### src/rtl/pipe_credit_fifo.sv
// Credit-based terminator for a fixed-latency delay line feeding a show-ahead FIFO.
// Optional back-pressure statistic: define PIPE_CREDIT_FIFO_STATS_EN to add stall_cycles.
module pipe_credit_fifo #(
  parameter int WIDTH   = 8,
  parameter int DEPTH   = 8,
  parameter int LATENCY = 4
) (
  input  logic                         clk,
  input  logic                         rst,
  input  logic                         in_valid,
  output logic                         in_ready,
  output logic                         pipe_en,
  input  logic [WIDTH-1:0]             pipe_data,
  output logic                         out_valid,
  input  logic                         out_ready,
  output logic [WIDTH-1:0]             out_data,
  output logic [$clog2(DEPTH+1)-1:0]   count
`ifdef PIPE_CREDIT_FIFO_STATS_EN
  ,
  output logic [15:0]                  stall_cycles
`endif
);

  localparam int CW = $clog2(DEPTH+1);
  localparam int AW = $clog2(DEPTH);
  localparam int IW = $clog2(LATENCY+1);
  localparam int UW = ((CW > IW) ? CW : IW) + 1;

  logic [LATENCY-1:0] vld_p;
  logic [IW-1:0]      inflight;
  logic [AW-1:0]      wr_ptr;
  logic [AW-1:0]      rd_ptr;
  logic [WIDTH-1:0]   mem [DEPTH];
  logic [UW-1:0]      used;
  logic               accept;
  logic               push;
  logic               pop;

  // Credits come from registered state only, so in_ready has no path from in_valid/out_ready.
  assign used      = UW'(count) + UW'(inflight);
  assign in_ready  = used < UW'(DEPTH);
  assign accept    = in_valid & in_ready;
  assign pipe_en   = accept | (inflight != '0);
  assign push      = vld_p[LATENCY-1];
  assign out_valid = count != '0;
  assign pop       = out_valid & out_ready;
  assign out_data  = mem[rd_ptr];

  // Stage boundary: valid chain mirroring the upstream delay line
  always_ff @(posedge clk or posedge rst) begin
    if (rst) begin
      vld_p    <= '0;
      inflight <= '0;
    end else if (pipe_en) begin
      vld_p    <= (vld_p << 1) | LATENCY'(accept);
      inflight <= inflight + IW'(accept) - IW'(push);
    end
  end

  // Stage boundary: FIFO storage (data only, never reset)
  always_ff @(posedge clk) begin
    if (push) mem[wr_ptr] <= pipe_data;
  end

  always_ff @(posedge clk or posedge rst) begin
    if (rst) begin
      wr_ptr <= '0;
      rd_ptr <= '0;
      count  <= '0;
    end else begin
      if (push) wr_ptr <= wr_ptr + AW'(1);
      if (pop)  rd_ptr <= rd_ptr + AW'(1);
      count <= count + CW'(push) - CW'(pop);
    end
  end

`ifdef PIPE_CREDIT_FIFO_STATS_EN
  // Saturating count of cycles the producer was held off.
  always_ff @(posedge clk or posedge rst) begin
    if (rst) begin
      stall_cycles <= '0;
    end else if (in_valid && !in_ready && stall_cycles != 16'hFFFF) begin
      stall_cycles <= stall_cycles + 16'd1;
    end
  end
`endif

endmodule

### config.mk
export PLATFORM = asap7
export DESIGN_NAME = pipe_credit_fifo
export DESIGN_NICKNAME = d
export VERILOG_FILES = /design/src/rtl/pipe_credit_fifo.sv
export SDC_FILE = /design/constraint.sdc
export NUM_CORES = 1
export LEC_CHECK = 0
export BUFFER_PORTS_ARGS = -buffer_cell BUFx2_ASAP7_75t_R
export CORE_UTILIZATION = 55
export CORNER = BC
export DETAILED_ROUTE_END_ITERATION = 8
export GPL_TIMING_DRIVEN = 0
export PLACE_DENSITY = 0.86
export SLEW_MARGIN = 20
export SYNTH_ARGS = -nofsm -noshare
export SYNTH_HDL_FRONTEND = slang
export SYNTH_SLANG_ARGS = --single-unit
### constraint.sdc
# times in ps, capacitances in fF
create_clock -name clk -period 630 [get_ports clk]
set_input_delay 126 -clock clk [delete_from_list [all_inputs] [get_ports clk]]
set_output_delay 126 -clock clk [all_outputs]
set_load 1 [all_outputs]
==> qor.txt, run 1 <==
Status -> completed
Worst skew pair latency -> 47 ps
Clock slew at reported path FFs -> 27 ps
Yosys cell types -> 29
Die Y -> 12.3 um
Crit end category -> output port
Peak VDD IR -> 5710 uV
Netlist Area Pre-Place -> 58.9 um2
Worst hold endpoint -> vld_p[1]
Final Critical Period -> 359 ps
Hold path start -> vld_p[1]
CP startpoint kind -> input port
Top Ports -> 27
Clk buf depth -> 2
Slew Limit Headroom -> 0.667
Kind of critical path -> in -> out
Number of remaining DRC errors -> 0
Hold crit path type -> reg -> reg
Number of buffers created by CTS -> 9
CORE AREA -> 106 um2
CTS tree -> built
Syn avg cell area -> 0.133 um2
GRT Resource Usage Total -> 0.0809
Power Total -> 1.27 mW
Dominant synthesized flop cell -> DFFHQNx1
Critical path required time -> 504 ps
Final Wtd Congestion -> 0.571
Cell depth of the worst hold path -> 1
First-pass detailed-route iteration total -> 3
Reg2reg path depth -> 9
DP HPWL -> 731 um
Initial Utilization -> 0.557
Fin util -> 0.619
Post-synthesis sequential area ratio -> 0.426
CTS sink cnt -> 81
Share of cells above drive strength 1 -> 0.358
CTS Hold Bufs -> 0
Avg WL per Cell -> 1.69 um
Worst-margin pin slew -> 106 ps
Hold Fails Final Rpt -> 0
CTS resizes -> 0
Synthesis Warnings -> 1
Period utilization -> 0.570
Maximum achievable frequency -> 2.78 GHz
Die area -> 152 um2
Largest net degree at the start of global routing -> 18
MaxCap Viol Count -> 0
Layout overhead on the synthesized area -> 11.2%
Reg2reg start -> inflight[1]
Port buffer count -> 25
CP Max Fanout -> 7
DRC marker count from the first detailed-route iteration -> 65
Final Routed Wirelength -> 968 um
# H-tree levels -> 3
Antenna violation net count after detailed routing -> 0
Async S/R FF share, synth -> 0.210
Flop2flop setup slack -> 376 ps
Final #Nets -> 508
ANT cells -> 0
Post-CTS Setup Inserts -> 0
Placed cell count -> 559
PwrDens -> 19400 nW/um2
Capturing point of the worst reg2reg path -> inflight[2]
Vias per cell -> 6.70
First-pass GRT wire length -> 1.61 mm
Register bit total from synthesis -> 81
Clk_skew -> 3.61 ps
Setup TNS -> 0 ps
Final setup fails -> 0
RSZ-0062 raised after global routing -> no
GR Overflow Total -> 0
Core Rows -> 38
Hold_ws -> 40.3 ps
Worst EP arrival -> 233 ps
Cell count after synthesis -> 442
Vias -> 3839
Vias in the first global route -> 3582
P_leak -> 39.1 nW
Root buffer cell -> BUFx2
Final slew viol count -> 0
Final non-filler cell total -> 573
Die W -> 12.3 um
Filler Cells Inserted -> 517
## state kept, by name, indices dropped and copies added, names as in the netlist
| signal | cells |
|---|---|
| vld_p | 4 |
| mem | 64 |
| inflight | 3 |
| count | 4 |
| wr_ptr | 3 |
| rd_ptr | 3 |
## critical path: stages
cell and delay [ps]:
BUFx2 19, AND4x1 33, NOR2x1 28, INVx1 11
BUFx2 15
## final cells by class
type	instances	area [um2]	area share
Sequential cell	81	25.1	0.383
Multi-Input combinational cell	283	28.2	0.431
Inverter	43	1.91	0.0292
Tap cell	76	2.22	0.0338
Timing Repair Buffer	25	1.82	0.0278
Buffer	34	3.63	0.0554
Tie cell	17	0.744	0.0114
Clock buffer	14	1.84	0.0281
## cells in the mapped netlist, drive strengths merged, types with 5 or more instances
master / n / share of area
AND3: 7 / 0.010
AO21: 39 / 0.058
BUF: 34 / 0.062
DFFASRHQN: 17 / 0.11
DFFHQN: 64 / 0.32
INV: 43 / 0.032
NAND2: 68 / 0.10
NOR2: 33 / 0.049
OA21: 51 / 0.088
OA211: 25 / 0.050
OAI21: 8 / 0.016
OR2: 9 / 0.013
OR3: 11 / 0.016
OR4: 5 / 0.0087
XNOR2: 9 / 0.025
## through the flow
| stage | cell area, um2 | setup slack, ps |
|---|---|---|
| global placement | 63.6 | 272 |
| global route | 65.5 | 267 |
| floorplan | 59.6 | 291 |
| detailed placement | 63.6 | 272 |
| CTS | 65.5 | 271 |
| finish | 65.5 | 271 |
## layer usage
metal	part of all wire	routed length (um)	GRT usage
M6	0	0	0
M3	0.49	470	0.159
M4	0.086	83	0.0206
M7	0	0	0
M2	0.39	382	0.189
M5	0.032	31	0.0276
## power by group
part | leakage (nW) | internal, mW | switching (mW)
Combinational | 25.9 | 0.387 | 0.291
Sequential | 11.6 | 0.375 | 0.0794
Clock | 1.52 | 0.0707 | 0.0651
## worst max path at each step
stage,start,endpoint,slack [ps],cells after the start
final,in_valid,pipe_en,271,5
after CTS,in_valid,pipe_en,271,5
after floorplan,in_valid,pipe_en,291,4
after detailed placement,in_valid,pipe_en,272,5
after global routing,in_valid,pipe_en,267,5
after global placement,in_valid,pipe_en,272,5
## cell usage in the layout, fill, tap and decap left out, types with 3 or more instances in the layout
cell         instances
AND3x1               7
NAND2x1             68
TIEHIx1             17
DFFHQNx1            64
OA211x2             25
DFFASRHQNx1         17
AND2x2               3
OAI21x1              8
OR4x1                5
BUFx3               18
XNOR2x2              9
INVx1               41
OA21x2              51
AOI21x1              4
XOR2x2               3
AO21x1              38
BUFx6f               7
NOR2x1              33
OR3x1               11
OR2x2                9
BUFx2               42
## kinds of logic after synthesis
logic type | after synthesis | share of synthesized area
compound gates | 130 | 0.230
fa+ha+maj | 2 | 0.00693
flops | 81 | 0.426
simple gates | 139 | 0.209
buf+inv | 77 | 0.0941
xor+xnor | 12 | 0.0327
other cells | 1 | 0.000743
(Power assumes the default switching activity.)
==> run 2: changes to the inputs <==
Settings changed: ABC_AREA set to 1.
Clock period 630 ps to 340 ps, I/O delays scaled along.
==> qor.txt, run 2 <==
Status -> completed
MaxCap Viol Count -> 0 (unchanged)
Crit end category -> output port
CTS Hold Bufs -> 0 (unchanged)
Largest net degree at the start of global routing -> 18 (unchanged)
Initial Utilization -> 0.562 (+0.00562)
CTS sink cnt -> 81 (unchanged)
Root buffer cell -> BUFx2
Vias per cell -> 6.73 (+0.49%)
Slew Limit Headroom -> 0.674 (+0.00629)
Peak VDD IR -> 10700 uV (+87%)
Core Rows -> 37 (-2.6%)
Power Total -> 2.22 mW (+75%)
Critical Path, Cell by Cell -> BUFx2, INVx1, BUFx2, AO21x1, AO21x1, AO21x1, OAI21x1, BUFx2
Number of buffers created by CTS -> 9 (unchanged)
Post-synth top area cell -> DFFHQNx1
Yosys cell types -> 26 (-10%)
Kind of critical path -> reg -> out
Number of remaining DRC errors -> 0 (unchanged)
Hold crit path type -> in -> async
CTS tree -> built
Post-synthesis sequential area ratio -> 0.440 (+0.0141)
Final setup fails -> 0 (unchanged)
Vias in the first global route -> 3535 (-1.3%)
Synth top area cells -> DFFHQNx1, AO21x1, NOR2x1
Layout overhead on the synthesized area -> 11.8%
CORE AREA -> 101 um2 (-4.2%)
Hold_ws -> 37.3 ps (-3.08 ps)
Port buffer count -> 26 (+4.0%)
Setup TNS -> 0 ps (unchanged)
Clk buf depth -> 2 (unchanged)
Worst-margin pin slew -> 104 ps (-2.01 ps)
Reg2reg path depth -> 9 (unchanged)
DRC marker count from the first detailed-route iteration -> 62 (-4.6%)
GR Overflow Total -> 0 (unchanged)
Hold Fails Final Rpt -> 0 (unchanged)
Flop2flop setup slack -> 98 ps (-278 ps)
Register bit total from synthesis -> 81 (unchanged)
Post-synth top cells -> AO21x1, NOR2x1, DFFHQNx1, INVx1
# H-tree levels -> 3 (unchanged)
Max incr delay on CP -> 43 ps (+10 ps)
Post-CTS Setup Inserts -> 0 (unchanged)
Clock slew at reported path FFs -> 31 ps (+5 ps)
Share of cells above drive strength 1 -> 0.240 (-0.119)
Clk_skew -> 4.31 ps (+0.701 ps)
Critical path required time -> 272 ps (-232 ps)
DP HPWL -> 734 um (+0.49%)
Worst skew pair latency -> 49 ps (+2 ps)
Filler Cells Inserted -> 495 (-4.3%)
GRT Resource Usage Total -> 0.0883 (+0.00744)
CP max stage cell -> DFFASRHQNx1
Die W -> 12.2 um (-1.3%)
Max reg flops -> 64 (unchanged)
First-pass detailed-route iteration total -> 4 (+1)
Reg2reg start -> inflight[1]
Biggest registers after layout -> mem: 64 flops, count: 4 flops, vld_p: 4 flops
Die area -> 148 um2 (-2.7%)
Final Routed Wirelength -> 1.02 mm (+5.7%)
Cell count after synthesis -> 422 (-4.5%)
Antenna violation net count after detailed routing -> 0 (unchanged)
Async S/R FF share, synth -> 0.210 (unchanged)
Final Critical Period -> 309 ps
Die Y -> 12.2 um (-1.3%)
Syn avg cell area -> 0.135 um2 (+1.4%)
Commonest non-fill, non-tap cell in the layout -> AO21x1
Netlist Area Pre-Place -> 57.0 um2 (-3.2%)
CP startpoint kind -> register
First-pass GRT wire length -> 1.68 mm (+4.9%)
Avg WL per Cell -> 1.85 um (+9.3%)
P_leak -> 36.1 nW (-7.7%)
Maximum achievable frequency -> 3.24 GHz
Vias -> 3730 (-2.8%)
Top reg by flops -> mem
CP Max Fanout -> 10 (+3)
Synthesis Warnings -> 1 (unchanged)
Worst EP arrival -> 241 ps (+8 ps)
PwrDens -> 34800 nW/um2 (+80%)
Capturing point of the worst reg2reg path -> inflight[2]
Yosys top cell area share -> 0.327 (+0.0105)
Final slew viol count -> 0 (unchanged)
ANT cells -> 0 (unchanged)
RSZ-0062 raised after global routing -> no
Most frequent cell after synthesis -> AO21x1
Dominant synthesized flop cell -> DFFHQNx1
Final Wtd Congestion -> 0.561 (-1.6%)
Period utilization -> 0.909
Most frequent cells in the layout -> AO21x1, NOR2x1, DFFHQNx1
CTS resizes -> 0 (unchanged)
Final #Nets -> 489 (-3.7%)
Top Ports -> 27 (unchanged)
==> run 2: cell types whose count changed in the layout (fill, tap and decap cells not counted), moves of 11 or more <==
cell     previous run  this run
INVx1              41        18
NOR2x1             33        75
BUFx3              18         5
NAND2x1            68        10
OA211x2            25         0
OA21x2             51        10
AO21x1             38       131
OR3x1              11         0
==> run 2: worst max path at each step <==
stage | slack (ps) | end | start
finish | 31 | out_data[5] | rd_ptr[0]
global route | 19 | out_data[0] | rd_ptr[0]
CTS | 30 | out_data[5] | rd_ptr[0]
floorplan | 114 | inflight[2] | inflight[1]
global placement | 91 | out_data[5] | rd_ptr[0]
detailed placement | 87 | out_data[5] | rd_ptr[0]
==> run 2: layout make-up <==
| type | count | area, um2 | share of cell area |
|---|---|---|---|
| Clock inverter | 4 | 0.365 | 0.00572 |
| Buffer | 29 | 2.87 | 0.0451 |
| Timing Repair Buffer | 26 | 1.90 | 0.0297 |
| Clock buffer | 12 | 1.60 | 0.0252 |
| Sequential cell | 81 | 25.1 | 0.394 |
| Inverter | 21 | 1.04 | 0.0162 |
| Multi-Input combinational cell | 290 | 28.0 | 0.439 |
| Tie cell | 17 | 0.744 | 0.0117 |
| Tap cell | 74 | 2.16 | 0.0339 |
==> run 2: report_power, final <==
group | switching [mW] | internal [mW] | total (mW) | leakage, nW
clock | 0.137 | 0.126 | 0.263 | 1.63
sequential | 0.138 | 0.685 | 0.823 | 12.0
combinational | 0.529 | 0.603 | 1.13 | 22.4
==> run 2: cells by family after synthesis <==
family                     Yosys count  synth area share
AOI/OAI and AO/OA                  160             0.258
xor gates and xnor gates            13            0.0366
adders and majority gates            2           0.00716
buffers and inverters               50            0.0685
DFF                                 81             0.440
other                                1          0.000767
and+or+nand+nor                    115             0.189
==> run 2: per-layer routing <==
layer	global-route usage	routed length, um
M3	0.173	499
M4	0.0241	108
M6	0	0
M7	0	0
M5	0.0299	27
M2	0.206	388
==> run 2: worst max-delay path: cells and delay by family, from the launching register on <==
kind | cells | cell delay (ps)
buffers and inverters | 4 | 83
AOI/OAI and AO/OA | 4 | 63
DFF | 1 | 43
==> run 2: through the flow <==
stage                     instance area (um2)  cells  utilization  worst slack [ps]
after floorplan                          57.7    438            -               114
after global placement                   61.8    538        0.609              90.7
final                                    63.7    554        0.629              30.9
after CTS                                63.7    554        0.629              30.0
after global routing                     63.7    554        0.629              18.8
after detailed placement                 61.8    538        0.609              87.5
==> run 3: changes to the inputs <==
Settings changed: BUFFER_PORTS_ARGS -buffer_cell BUFx2_ASAP7_75t_R to -buffer_cell BUFx4_ASAP7_75t_R.
==> qor.txt, run 3 (same netlist as run 2, synthesis figures left out) <==
Port buffer count -> 26 (unchanged)
Power Total -> 2.28 mW (+2.6%)
MaxCap Viol Count -> 0 (unchanged)
Reg2reg start -> inflight[1]
PwrDens -> 35200 nW/um2 (+1.1%)
Dpl ws -> 84.6 ps (-2.90 ps)
Vias in the first global route -> 3491 (-1.2%)
Root buffer cell -> BUFx2
Highest routing layer actually used -> M5
Hold crit path type -> reg -> reg
Max reg flops -> 64 (unchanged)
CTS tree -> built
Maximum achievable frequency -> 3.19 GHz (-1.5%)
Clk buf depth -> 2 (unchanged)
Peak VDD IR -> 12200 uV (+14%)
Worst EP arrival -> 246 ps (+5 ps)
Setup ws final -> 26.1 ps (-4.78 ps)
Final Routed Wirelength -> 1.02 mm (-0.68%)
ANT cells -> 0 (unchanged)
Die area -> 148 um2 (unchanged)
Share of cells above drive strength 1 -> 0.240 (unchanged)
Top reg by flops -> mem
CTS sink cnt -> 81 (unchanged)
Final #Nets -> 489 (unchanged)
CORE AREA -> 101 um2 (unchanged)
First-pass detailed-route iteration total -> 3 (-1)
Worst skew pair latency -> 48 ps (about the same)
M3 WL -> 500 um (+0.20%)
CP Max Fanout -> 10 (unchanged)
Status -> completed
Post-CTS Setup Inserts -> 0 (unchanged)
Critical Path, Cell by Cell -> BUFx2, INVx1, BUFx2, AO21x1, AO21x1, AO21x1, OAI21x1, BUFx4
P_leak -> 37.1 nW (+3.0%)
Die W -> 12.2 um (unchanged)
Antenna violation net count after detailed routing -> 0 (unchanged)
RSZ-0062 raised after global routing -> no
Hold Fails Final Rpt -> 0 (unchanged)
CTS Hold Bufs -> 0 (unchanged)
CTS resizes -> 0 (unchanged)
Critical path required time -> 272 ps (about the same)
Final slew viol count -> 0 (unchanged)
Worst setup startpoint -> rd_ptr[0]
DRC marker count from the first detailed-route iteration -> 84 (+35%)
Worst hold endpoint -> vld_p[1]
Most frequent cells in the layout -> AO21x1, NOR2x1, DFFHQNx1
Reg2reg path depth -> 9 (unchanged)
Number of remaining DRC errors -> 0 (unchanged)
Crit end category -> output port
# H-tree levels -> 3 (unchanged)
Vias per cell -> 6.75 (+0.24%)
GRT Resource Usage Total -> 0.0872 (-0.00113)
Commonest non-fill, non-tap cell in the layout -> AO21x1
Slew Limit Headroom -> 0.677 (+0.00322)
Final Wtd Congestion -> 0.562 (+0.16%)
Largest net degree at the start of global routing -> 18 (unchanged)
Core Rows -> 37 (unchanged)
Vias -> 3739 (+0.24%)
Setup TNS -> 0 ps (unchanged)
Worst-margin pin slew -> 103 ps (-1.03 ps)
Die Y -> 12.2 um (unchanged)
CP max stage cell -> DFFASRHQNx1
Fin util -> 0.638 (+0.00963)
Cell depth of the worst hold path -> 1
Clk_skew -> 3.81 ps (-0.500 ps)
DP HPWL -> 741 um (+0.83%)
Biggest registers after layout -> mem: 64 flops, count: 4 flops, vld_p: 4 flops
M4 wire length -> 100 um (-7.4%)
M2 Routed Length -> 385 um (-0.77%)
Final Critical Period -> 314 ps (+4.78 ps)
Top Ports -> 27 (unchanged)
Layout overhead on the synthesized area -> 13.5%
Initial Utilization -> 0.562 (unchanged)
Hold path start -> vld_p[1]
Number of buffers created by CTS -> 9 (unchanged)
Period utilization -> 0.923 (+0.0140)
Flop2flop setup slack -> 98 ps (about the same)
Capturing point of the worst reg2reg path -> inflight[2]
Clock slew at reported path FFs -> 29 ps (-3 ps)
GR Overflow Total -> 0 (unchanged)
Max incr delay on CP -> 43 ps (about the same)
First-pass GRT wire length -> 1.67 mm (-1.1%)
Kind of critical path -> reg -> out
CP startpoint kind -> register
Critical Path Most Common Cell -> AO21x1
Final setup fails -> 0 (unchanged)
Avg WL per Cell -> 1.83 um (-0.68%)
[run 3: cell count changes in the layout (fill, tap and decap cells not counted), sizes merged]
cell / delta
BUF: +3
INV: -3
[run 3: where the power goes]
part	leakage (nW)	internal, mW	switching [mW]
logic	23.3	0.642	0.529
clock network	1.84	0.156	0.127
registers	12.0	0.685	0.138
total	37.1	1.48	0.793
[run 3: layer usage]
| metal | global-route usage | up-vias |
|---|---|---|
| M3 | 0.174 | 212 |
| M7 | 0 | - |
| M4 | 0.0278 | 23 |
| M5 | 0.0282 | 0 |
| M1 | - | 1475 |
| M6 | 0 | 0 |
| M2 | 0.197 | 2029 |
[run 3: layout make-up]
type                    count  area [um2]
multi-input cells         290        28.0
tie cells                  17       0.744
inverters                  21        1.04
repair buffers             26        2.65
flip-flops and latches     81        25.1
fillers                   506        36.7
well taps                  74        2.16
clock buffers              15        2.11
plain buffers              29        2.87
clock inverters             1      0.0729
[run 3: through the flow]
step	cells	hold slack, ps	instance area [um2]
after floorplan	438	36.8	57.7
after global placement	538	37.9	62.5
after detailed placement	538	38.8	62.5
after CTS	554	39.4	64.7
after global routing	554	38.4	64.7
final	554	39.3	64.7
[run 3: critical path, delay by kind of cell (launching register included)]
| family | cells | cell delay, ps |
|---|---|---|
| buffers and inverters | 4 | 88 |
| flip-flops | 1 | 43 |
| AO/OA/AOI/OAI | 4 | 62 |
[run 3: how the worst max path moves through the flow]
stage | to | slack (ps) | depth (start not counted)
final | out_data[0] | 26 | 8
after global routing | out_data[7] | 17 | 7
after CTS | out_data[5] | 28 | 8
after detailed placement | out_data[5] | 85 | 8
after global placement | out_data[5] | 86 | 8
after floorplan | inflight[2] | 114 | 9
